--- config.mk ---
export PLATFORM = asap7
export DESIGN_NAME = data_rx_sequencer_flat
export DESIGN_NICKNAME = d
export VERILOG_FILES = /design/src/rtl/data_rx_sequencer_if.sv /design/src/rtl/data_rx_sequencer.sv /design/src/flat_wrapper.sv
export SDC_FILE = /design/constraint.sdc
export NUM_CORES = 1
export LEC_CHECK = 0
export ABC_CLOCK_PERIOD_IN_PS = 540
export BUFFER_PORTS_ARGS = -buffer_cell BUFx2_ASAP7_75t_R
export CAP_MARGIN = 20
export CORE_MARGIN = 1
export CORE_UTILIZATION = 46
export CORNER = BC
export CTS_CLUSTER_SIZE = 30
export DETAILED_ROUTE_END_ITERATION = 7
export PLACE_DENSITY = 0.67
export SLEW_MARGIN = 40
export SYNTH_ARGS = -nofsm -noshare
export SYNTH_HDL_FRONTEND = slang
export SYNTH_SLANG_ARGS = --single-unit
--- constraint.sdc ---
# times in ps, capacitances in fF
create_clock -name clk_i -period 540 [get_ports clk_i]
set_clock_uncertainty 5 [all_clocks]
set_input_delay 108 -clock clk_i [delete_from_list [all_inputs] [get_ports clk_i]]
set_output_delay 108 -clock clk_i [all_outputs]
set_load 3 [all_outputs]
--- src/rtl/data_rx_sequencer_if.sv ---
// Receive-side bundle between the unstuffer/PID decoder, the CRC16 checker,
// the protocol handler and the DATA0 sequencer.
interface data_rx_sequencer_if #(
    parameter int unsigned DATA_BITS = 64
);
    logic                 pid_ok;
    logic                 bit_valid;
    logic                 bit_in;
    logic                 eop;
    logic [15:0]          crc_residue;
    logic                 crc_clr;
    logic                 crc_en;
    logic [DATA_BITS-1:0] data;
    logic                 pkt_done;
    logic                 crc_ok;
    logic                 len_err;
    logic                 timeout_err;
    logic                 busy;

    modport slave (
        input  pid_ok, bit_valid, bit_in, eop, crc_residue,
        output crc_clr, crc_en, data, pkt_done, crc_ok, len_err, timeout_err, busy
    );

    modport master (
        output pid_ok, bit_valid, bit_in, eop, crc_residue,
        input  crc_clr, crc_en, data, pkt_done, crc_ok, len_err, timeout_err, busy
    );
endinterface

--- src/rtl/data_rx_sequencer.sv ---
// DATA0 receive sequencer: streams body bits into the CRC16 checker, buffers
// them, and judges length and residue on EOP or aborts on inter-bit timeout.
module data_rx_sequencer #(
    parameter int unsigned DATA_BITS      = 64,
    parameter int unsigned CRC_BITS       = 16,
    parameter int unsigned TIMEOUT_CYCLES = 255,
    parameter logic [15:0] RESIDUE        = 16'h800D
) (
    input  logic               clk_i,
    input  logic               rst_i,
    data_rx_sequencer_if.slave rx
);
    localparam int unsigned W  = DATA_BITS + CRC_BITS;
    localparam int unsigned CW = $clog2(W + 2);
    localparam int unsigned GW = $clog2(TIMEOUT_CYCLES + 1);

    localparam logic [CW-1:0] CNT_FULL = CW'(W);
    localparam logic [CW-1:0] CNT_SAT  = CW'(W + 1);
    localparam logic [GW-1:0] GAP_LAST = GW'(TIMEOUT_CYCLES - 1);
    localparam logic [GW-1:0] GAP_MAX  = GW'(TIMEOUT_CYCLES);

    typedef enum logic [1:0] {
        IDLE,
        RECV,
        CHECK
    } state_t;

    state_t               state_q;
    logic [W-1:0]         buf_q, buf_d;
    logic [CW-1:0]        cnt_q, cnt_d;
    logic [GW-1:0]        gap_q, gap_d;
    logic [DATA_BITS-1:0] data_q;
    logic                 pkt_done_q;
    logic                 crc_ok_q;
    logic                 len_err_q;
    logic                 timeout_err_q;
    logic                 check_good;

    // A restart pid_ok wins over a same-cycle bit, so that bit never reaches the checker.
    assign rx.crc_en      = (state_q == RECV) && !rx.pid_ok && rx.bit_valid;
    assign rx.crc_clr     = rx.pid_ok && ((state_q == IDLE) || (state_q == RECV));
    assign rx.busy        = (state_q != IDLE);
    assign rx.data        = data_q;
    assign rx.pkt_done    = pkt_done_q;
    assign rx.crc_ok      = crc_ok_q;
    assign rx.len_err     = len_err_q;
    assign rx.timeout_err = timeout_err_q;

    assign check_good = (cnt_q == CNT_FULL) && (rx.crc_residue == RESIDUE);

    always_comb begin
        buf_d = buf_q;
        cnt_d = cnt_q;
        gap_d = gap_q;
        if (rx.bit_valid) begin
            buf_d = {rx.bit_in, buf_q[W-1:1]};
            if (cnt_q != CNT_SAT) begin
                cnt_d = cnt_q + 1'b1;
            end
            gap_d = '0;
        end else if (gap_q != GAP_MAX) begin
            gap_d = gap_q + 1'b1;
        end
    end

    always_ff @(posedge clk_i) begin
        if (rst_i) begin
            state_q       <= IDLE;
            buf_q         <= '0;
            cnt_q         <= '0;
            gap_q         <= '0;
            data_q        <= '0;
            pkt_done_q    <= 1'b0;
            crc_ok_q      <= 1'b0;
            len_err_q     <= 1'b0;
            timeout_err_q <= 1'b0;
        end else begin
            pkt_done_q <= 1'b0;
            case (state_q)
                IDLE: begin
                    if (rx.pid_ok) begin
                        cnt_q   <= '0;
                        gap_q   <= '0;
                        state_q <= RECV;
                    end
                end
                RECV: begin
                    if (rx.pid_ok) begin
                        cnt_q <= '0;
                        gap_q <= '0;
                        buf_q <= '0;
                    end else if (rx.eop) begin
                        buf_q   <= buf_d;
                        cnt_q   <= cnt_d;
                        gap_q   <= gap_d;
                        state_q <= CHECK;
                    end else if (!rx.bit_valid && (gap_q == GAP_LAST)) begin
                        // This idle cycle is the TIMEOUT_CYCLES-th in a row.
                        state_q       <= IDLE;
                        pkt_done_q    <= 1'b1;
                        timeout_err_q <= 1'b1;
                        crc_ok_q      <= 1'b0;
                        len_err_q     <= 1'b0;
                    end else begin
                        buf_q <= buf_d;
                        cnt_q <= cnt_d;
                        gap_q <= gap_d;
                    end
                end
                CHECK: begin
                    len_err_q     <= (cnt_q != CNT_FULL);
                    crc_ok_q      <= check_good;
                    timeout_err_q <= 1'b0;
                    pkt_done_q    <= 1'b1;
                    if (check_good) begin
                        data_q <= buf_q[DATA_BITS-1:0];
                    end
                    state_q <= IDLE;
                end
                default: state_q <= IDLE;
            endcase
        end
    end
endmodule

--- src/flat_wrapper.sv ---
// flat-port wrapper written by rule: the top's interface ports become plain ports
module data_rx_sequencer_flat 
#(
    parameter int unsigned DATA_BITS      = 64,
    parameter int unsigned CRC_BITS       = 16,
    parameter int unsigned TIMEOUT_CYCLES = 255,
    parameter logic [15:0] RESIDUE        = 16'h800D
)
  (clk_i, rst_i, rx_pid_ok, rx_bit_valid, rx_bit_in, rx_eop, rx_crc_residue, rx_crc_clr, rx_crc_en, rx_data, rx_pkt_done, rx_crc_ok, rx_len_err, rx_timeout_err, rx_busy);
  data_rx_sequencer_if #(.DATA_BITS(DATA_BITS)) rx_i ();
  input  logic clk_i;
  input  logic rst_i;
  input wire logic [$bits(rx_i.pid_ok)-1:0] rx_pid_ok;
  input wire logic [$bits(rx_i.bit_valid)-1:0] rx_bit_valid;
  input wire logic [$bits(rx_i.bit_in)-1:0] rx_bit_in;
  input wire logic [$bits(rx_i.eop)-1:0] rx_eop;
  input wire logic [$bits(rx_i.crc_residue)-1:0] rx_crc_residue;
  output wire logic [$bits(rx_i.crc_clr)-1:0] rx_crc_clr;
  output wire logic [$bits(rx_i.crc_en)-1:0] rx_crc_en;
  output wire logic [$bits(rx_i.data)-1:0] rx_data;
  output wire logic [$bits(rx_i.pkt_done)-1:0] rx_pkt_done;
  output wire logic [$bits(rx_i.crc_ok)-1:0] rx_crc_ok;
  output wire logic [$bits(rx_i.len_err)-1:0] rx_len_err;
  output wire logic [$bits(rx_i.timeout_err)-1:0] rx_timeout_err;
  output wire logic [$bits(rx_i.busy)-1:0] rx_busy;
  assign rx_i.pid_ok = rx_pid_ok;
  assign rx_i.bit_valid = rx_bit_valid;
  assign rx_i.bit_in = rx_bit_in;
  assign rx_i.eop = rx_eop;
  assign rx_i.crc_residue = rx_crc_residue;
  assign rx_crc_clr = rx_i.crc_clr;
  assign rx_crc_en = rx_i.crc_en;
  assign rx_data = rx_i.data;
  assign rx_pkt_done = rx_i.pkt_done;
  assign rx_crc_ok = rx_i.crc_ok;
  assign rx_len_err = rx_i.len_err;
  assign rx_timeout_err = rx_i.timeout_err;
  assign rx_busy = rx_i.busy;
  data_rx_sequencer #(.DATA_BITS(DATA_BITS), .CRC_BITS(CRC_BITS), .TIMEOUT_CYCLES(TIMEOUT_CYCLES), .RESIDUE(RESIDUE)) u_core (.clk_i(clk_i), .rst_i(rst_i), .rx(rx_i));
endmodule
==> out/qor.csv, run 1 <==
stage,metric,value,unit
final_layout,final_layout_size_suffix_gt1_share,36.28,%
critical_path,critical-path-max-stage-delay,64,ps
logic_synthesis,synth.distinct_cells,33,
drt,drc_errors,0,
power_and_ir_drop,power_per_cell_area,8355,nW/um2
clock_network,cts_resized,0,
drt,drt_pre_antenna_iters,3,
place,io_buffer_count,92,
logic_synthesis,synth_sequential_area_ratio,45.71,%
timing,layout_worst_path_cycle_share,72.41,%
place,placed_cell_area,109.8,um2
timing,period_minus_slack,391.0,ps
clock_network,root_buffer,BUFx4_ASAP7_75t_R,
die,placementRows,55,
final_layout,fill_cell_count,1192,
clock_network,tritoncts_clock_tree,done,
clock_network,cts.hold.buffers_added,0,
place,dp_hpwl,1099,um
logic_synthesis,yosys.area.top_type,DFFHQNx1_ASAP7_75t_R,
clock_network,numClockSinks,165,
timing,final.setup.tns,0,ps
final_layout,nNetsFinal,859,
grt,grt_util_all_layers,7.359,%
die,fp.coreArea,223.7,um2
drt,routedWlPerCell,1.851,um
logic_synthesis,yosysTopAreaCellShare,45.71,%
status,run_status,completed,
drt,routedLengthm2,775,um
clock_network,cts_post_setup_buffers_inserted,0,
timing,final-setup-viol-count,0,
clock_network,cts_inserted_buffers,17,
power_and_ir_drop,totalPowerFinal,0.9666,mW
critical_path,timing.critical_path.cells,"INVx4, OR3x1, OR2x4, INVx1, BUFx2",
logic_synthesis,synth_nets,807,
logic_synthesis,synth.avg_cell_area,0.1341,um2
logic_synthesis,ys.warnings.count,1,
grt,grt_start_max_net_pins,67,
timing,final-hold-violation-count,0,
critical_path,critPathSlowestCell,DFFHQNx1_ASAP7_75t_R,
logic_synthesis,yosys-top-cells-area,"DFFHQNx1_ASAP7_75t_R 46%, OAI22x1_ASAP7_75t_R 11%, OA211x2_ASAP7_75t_R 7.5%",
timing,slew_headroom,45.93,%
die,boundaryPins,93,
critical_path,cp_max_fo,34,
timing,drv_slew,0,
run,max_cap_viol_count,0,
final_layout,antenna_cells_inserted,0,
timing,max_freq,2557,MHz
timing,rsz0062_at_grt,no,
drt,drt_first_iter_violations,196,
drt,dr_wl_m3,847,um
logic_synthesis,postSynthRegisterBits,165,
drt,m4RoutedLength,112,um
grt,via_count_of_the_first_global_routing_pass,6287,
worst_hold_path,holdCritPathClass,reg -> reg,
die,die_width,17.13,um
logic_synthesis,yosys_most_used_dff,DFFHQNx1_ASAP7_75t_R,
power_and_ir_drop,ir_worst_vdd,2.568,mV
drt,drt_wirelength,1775,um
final_layout,final_area,115.7,um2
die,die_outline_area,293.3,um2
die,fp.dieH,17.13,um
logic_synthesis,synthCells,785,
timing,tightestPinTransition,173.0,ps
critical_path,worst_ep_arrival_time,278,ps
place,gpl.final_weighted_congestion,0.5229,
logic_synthesis,synth.top_cells.by_count,"165 x DFFHQNx1_ASAP7_75t_R, 154 x INVx1_ASAP7_75t_R, 88 x AND2x2_ASAP7_75t_R",
critical_path,worstSetupEndpointType,output port,
drt,postRouteAntennaNets,0,
drt,detailroute.via_count,6851,
logic_synthesis,share_of_async_settable_or_async_resettable_flops_after_synthesis,0,%
clock_network,reg_clk_slew_reported_paths,14,ps
critical_path,required_worst_endpoint,427,ps
clock_network,number_of_levels_the_h_tree_was_split_into,4,
critical_path,crit_path_start_kind,register,
final_layout,area_delta_synth_final,9.902,%
die,initial_core_util,47.05,%
critical_path,worst-setup-path-type,reg -> out,
grt,global_route.overflow_total,0,
logic_synthesis,post-synth-top-count-cell,DFFHQNx1_ASAP7_75t_R,
clock_network,clock_path_buffers,2,
power_and_ir_drop,leakage,71.71,nW
logic_synthesis,synthesis.area,105.3,um2
drt,drt-vias-per-instance,7.144,
clock_network,insertion_delay,63,ps
grt,grt_pass1_wl,2920,um
==> state kept, by name (all words and copies together), names as in the netlist <==
register               flops
u_core.gap_q               8
u_core.rx.crc_ok           1
u_core.rx.len_err          1
u_core.state_q             2
u_core.rx.timeout_err      1
u_core.cnt_q               7
u_core.rx.data            64
u_core.rx.pkt_done         1
u_core.buf_q              80
==> routing by layer <==
| metal | up-vias | share of wire (%) | track usage [%] |
|---|---|---|---|
| M4 | 62 | 6.3 | 2.807 |
| M5 | 0 | 2.3 | 2.062 |
| M3 | 265 | 48 | 14.22 |
| M2 | 3731 | 44 | 16.98 |
| M6 | 0 | 0 | 0 |
| M7 | - | 0 | 0 |
| M1 | 2793 | - | - |
==> critical path: cells and delay by family (launching register included) <==
| kind | cells | cell delay (ps) |
|---|---|---|
| buffers and inverters | 3 | 51 |
| flip-flops | 1 | 64 |
| AND/OR/NAND/NOR | 2 | 84 |
==> cells by family (layout without fill, tap and decap cells) <==
logic type	Yosys count	count (layout)	share of synthesized area, %
compound gates	182	182	22.53
flops	165	165	45.71
buf+inv	227	291	12.77
simple gates	211	211	18.99
==> per-stage QoR <==
step | worst slack, ps | instances | utilization [%] | hold WS [ps]
floorplan | 178.5 | 785 | - | 33.01
global placement | 167.2 | 928 | 49.07 | 34.91
detailed placement | 165.6 | 928 | 49.07 | 34.94
CTS | 147.8 | 959 | 51.71 | 35.52
global route | 136.4 | 959 | 51.71 | 38.06
finish | 149.0 | 959 | 51.71 | 35.49
==> power by group <==
group / total (mW) / switching (mW) / internal [mW]
registers: 0.463 / 0.00127 / 0.462
clock network: 0.469 / 0.177 / 0.292
logic: 0.0344 / 0.0255 / 0.00887
total: 0.967 / 0.203 / 0.763
==> final timing paths <==
check | start | end | slack (ps) | cells past startpoint
min reg2reg | u_core.gap_q[5]$_SDFFE_PP0P_ | u_core.gap_q[5]$_SDFFE_PP0P_ | 35 | 1
max reg2reg | u_core.state_q[1]$_SDFFE_PP0P_ | u_core.rx.data[1]$_SDFFE_PP0P_ | 241 | 6
min | u_core.gap_q[5]$_SDFFE_PP0P_ | u_core.gap_q[5]$_SDFFE_PP0P_ | 35 | 1
max | u_core.state_q[1]$_SDFFE_PP0P_ | rx_crc_en | 149 | 5
==> cells in the final DEF, fill, tap and decap left out, drive strengths merged <==
master and instances:
AND4 3, AND3 7, OAI21 7, NAND2 5
AOI211 2, OR3 10, DFFHQN 165, NOR2 10
AO211 1, NOR3 1, OR4 76, AOI221 1
AO221 4, OAI22 80, OR5 4, INV 161
OA21 7, AO21 6, OA211 68, AND5 4
OR2 3, AND2 88, AOI21 2, BUF 130
AO32 4
==> cell type report <==
cell class / count / area [um2] / area share [%]
sequential: 165 / 48.11 / 41.59
multi-input combinational: 393 / 43.75 / 37.82
clock buffer: 28 / 5.686 / 4.915
inverter: 158 / 7.013 / 6.062
clock inverter: 3 / 0.2187 / 0.1890
tap: 110 / 3.208 / 2.773
timing repair buffer: 102 / 7.698 / 6.654
No activity file was read; power rests on OpenSTA's default activity.
==> run 2: changes to the inputs <==
Settings changed: ABC_CLOCK_PERIOD_IN_PS 540 to 390.
Clock period 540 ps to 390 ps, I/O delays scaled along.
==> run 2 against run 1 <==
Effect of this change: wire length fell by 0.11%; largest cell class unchanged; critical path type unchanged; non-clock buffer count rose by 4; largest power group is now registers; via count rose by 0.99%; sequential share of layout area fell by 0.099 points; combinational power rose by 40%; critical path depth did not move; cell area rose by 0.24%; clock-buffer cell count fell by 2.
==> out/qor.csv, run 2 (same netlist as run 1, synthesis figures left out) <==
stage,metric,value,unit,change
status,run_status,completed,,
drt,detailroute.via_count,6919,,+0.99%
power_and_ir_drop,leakage,72.09,nW,+0.53%
clock_network,cts_resized,0,,unchanged
clock_network,cts_inserted_buffers,17,,unchanged
place,gpl.final_weighted_congestion,0.5226,,about the same
run,max_cap_viol_count,0,,unchanged
clock_network,cts.hold.buffers_added,0,,unchanged
timing,final-setup-viol-count,0,,unchanged
critical_path,worst_ep_arrival_time,237,ps,-41 ps
final_layout,nNetsFinal,863,,+0.47%
drt,postRouteAntennaNets,0,,unchanged
grt,grt_util_all_layers,7.476,%,+0.12 points
drt,drt_pre_antenna_iters,4,,+1
clock_network,number_of_levels_the_h_tree_was_split_into,4,,unchanged
critical_path,critical-path-max-stage-delay,64,ps,about the same
die,fp.coreArea,223.7,um2,unchanged
timing,period_minus_slack,319.8,ps,
worst_hold_path,holdCritPathClass,in -> reg,,
timing,whs,27.46,ps,-8.026 ps
timing,max_freq,3127,MHz,
clock_network,numClockSinks,165,,unchanged
critical_path,cp_max_fo,9,,-74%
final_layout,antenna_cells_inserted,0,,unchanged
clock_network,tritoncts_clock_tree,done,,
timing,rsz0062_at_grt,no,,
power_and_ir_drop,totalPowerFinal,1.323,mW,+37%
critical_path,required_worst_endpoint,307,ps,-120 ps
final_layout,largest_reg_flops,80,,unchanged
critical_path,crit_path_start_kind,register,,
drt,drt_wirelength,1773,um,-0.11%
die,die_outline_area,293.3,um2,unchanged
drt,drc_errors,0,,unchanged
place,dp_cells,932,,+0.43%
critical_path,critPathSlowestCell,DFFHQNx1_ASAP7_75t_R,,
timing,final-hold-violation-count,0,,unchanged
grt,grt_start_max_net_pins,76,,+13%
timing,final.setup.tns,0,ps,unchanged
final_layout,area_delta_synth_final,10.17,%,
grt,via_count_of_the_first_global_routing_pass,6477,,+3.0%
timing,layout_worst_path_cycle_share,82.00,%,
clock_network,root_buffer,BUFx4_ASAP7_75t_R,,
die,boundaryPins,93,,unchanged
final_layout,layout_common_cells,"165 x DFFHQNx1_ASAP7_75t_R, 153 x INVx1_ASAP7_75t_R, 95 x BUFx2_ASAP7_75t_R, 88 x AND2x2_ASAP7_75t_R, 80 x OAI22x1_ASAP7_75t_R",,
critical_path,worst-setup-path-type,reg -> out,,
place,dp_hpwl,1133,um,+3.1%
final_layout,final_core_util,51.83,%,+0.12 points
grt,grt_pass1_wl,2972,um,+1.8%
clock_network,reg_clk_slew_reported_paths,13,ps,about the same
drt,drt_first_iter_violations,221,,+13%
clock_network,clock_path_buffers,2,,unchanged
critical_path,worstSetupEndpointType,output port,,
drt,routedWlPerCell,1.839,um,-0.63%
timing,slew_headroom,43.80,%,-2.1 points
timing,drv_slew,0,,unchanged
die,fp.dieH,17.13,um,unchanged
drt,drt-vias-per-instance,7.177,,+0.47%
critical_path,cp.buffers_inverters,3,,unchanged
grt,global_route.overflow_total,0,,unchanged
final_layout,final_common_cell,DFFHQNx1_ASAP7_75t_R,,
die,die_width,17.13,um,unchanged
die,placementRows,55,,unchanged
critical_path,crit_family,simple AND/OR/NAND/NOR gates,,
final_layout,final_layout_size_suffix_gt1_share,36.65,%,+0.37 points
timing,tightestPinTransition,179.9,ps,+6.837 ps
place,io_buffer_count,92,,unchanged
final_layout,finish.cell_count_without_fillers,964,,+0.52%
critical_path,timing.critical_path.cells,"INVx4, OR3x1, OR2x4, INVx1, BUFx2",,
power_and_ir_drop,power_per_cell_area,11400,nW/um2,+37%
clock_network,insertion_delay,64,ps,about the same
die,initial_core_util,47.05,%,unchanged
clock_network,cts_post_setup_buffers_inserted,0,,unchanged
final_layout,largest-register,u_core.buf_q,,
power_and_ir_drop,ir_worst_vdd,4.199,mV,+64%
## run 2: changes by cell type in the layout (fill, tap and decap cells not counted), sizes merged
cell  delta
INV      +3
BUF      +2
## run 2: metal layers
layer  GRT usage, %  up-vias  wire length, um
M7                0        -                0
M4            2.663       59              115
M6                0        0                0
M2            17.85     3777              781
M3            14.24      281              836
M1                -     2802                -
M5            1.926        0               39
## run 2: power breakdown
group	total, mW	internal (mW)	switching, mW
clock	0.633	0.378	0.256
combinational	0.0483	0.0129	0.0354
sequential	0.641	0.639	0.00172
## run 2: cell type report
class	instances	area [um2]
multi-input cells	393	43.75
fillers	1173	107.8
clock inverters	6	0.6124
well taps	110	3.208
clock buffers	26	5.161
flip-flops and latches	165	48.11
repair buffers	106	8.106
inverters	158	7.013
## run 2: through the flow
stage	area, um2	worst slack, ps
5_1_grt	116.0	62.80
2_1_floorplan	105.3	88.51
3_5_place_dp	110.2	94.96
4_1_cts	116.0	69.17
6_report	116.0	70.20
3_3_place_gp	110.2	95.49
## run 2: final timing paths
kind,end,depth (start not counted),slack (ps),startpoint
min,u_core.state_q[1]$_SDFFE_PP0P_,2,27,rx_eop
max,rx_crc_en,5,70,u_core.state_q[1]$_SDFFE_PP0P_
min reg2reg,u_core.gap_q[5]$_SDFFE_PP0P_,1,35,u_core.gap_q[5]$_SDFFE_PP0P_
max reg2reg,u_core.buf_q[4]$_SDFFE_PP0P_,6,102,u_core.state_q[1]$_SDFFE_PP0P_
## run 2: worst reg2reg max path, stage delays in order, from the launching register on
cell and delay [ps]:
DFFHQNx1_ASAP7_75t_R 64, INVx4_ASAP7_75t_R 17, OR3x1_ASAP7_75t_R 34, OR2x4_ASAP7_75t_R 31
BUFx3_ASAP7_75t_R 51, OAI22x1_ASAP7_75t_R 57, AND2x2_ASAP7_75t_R 20
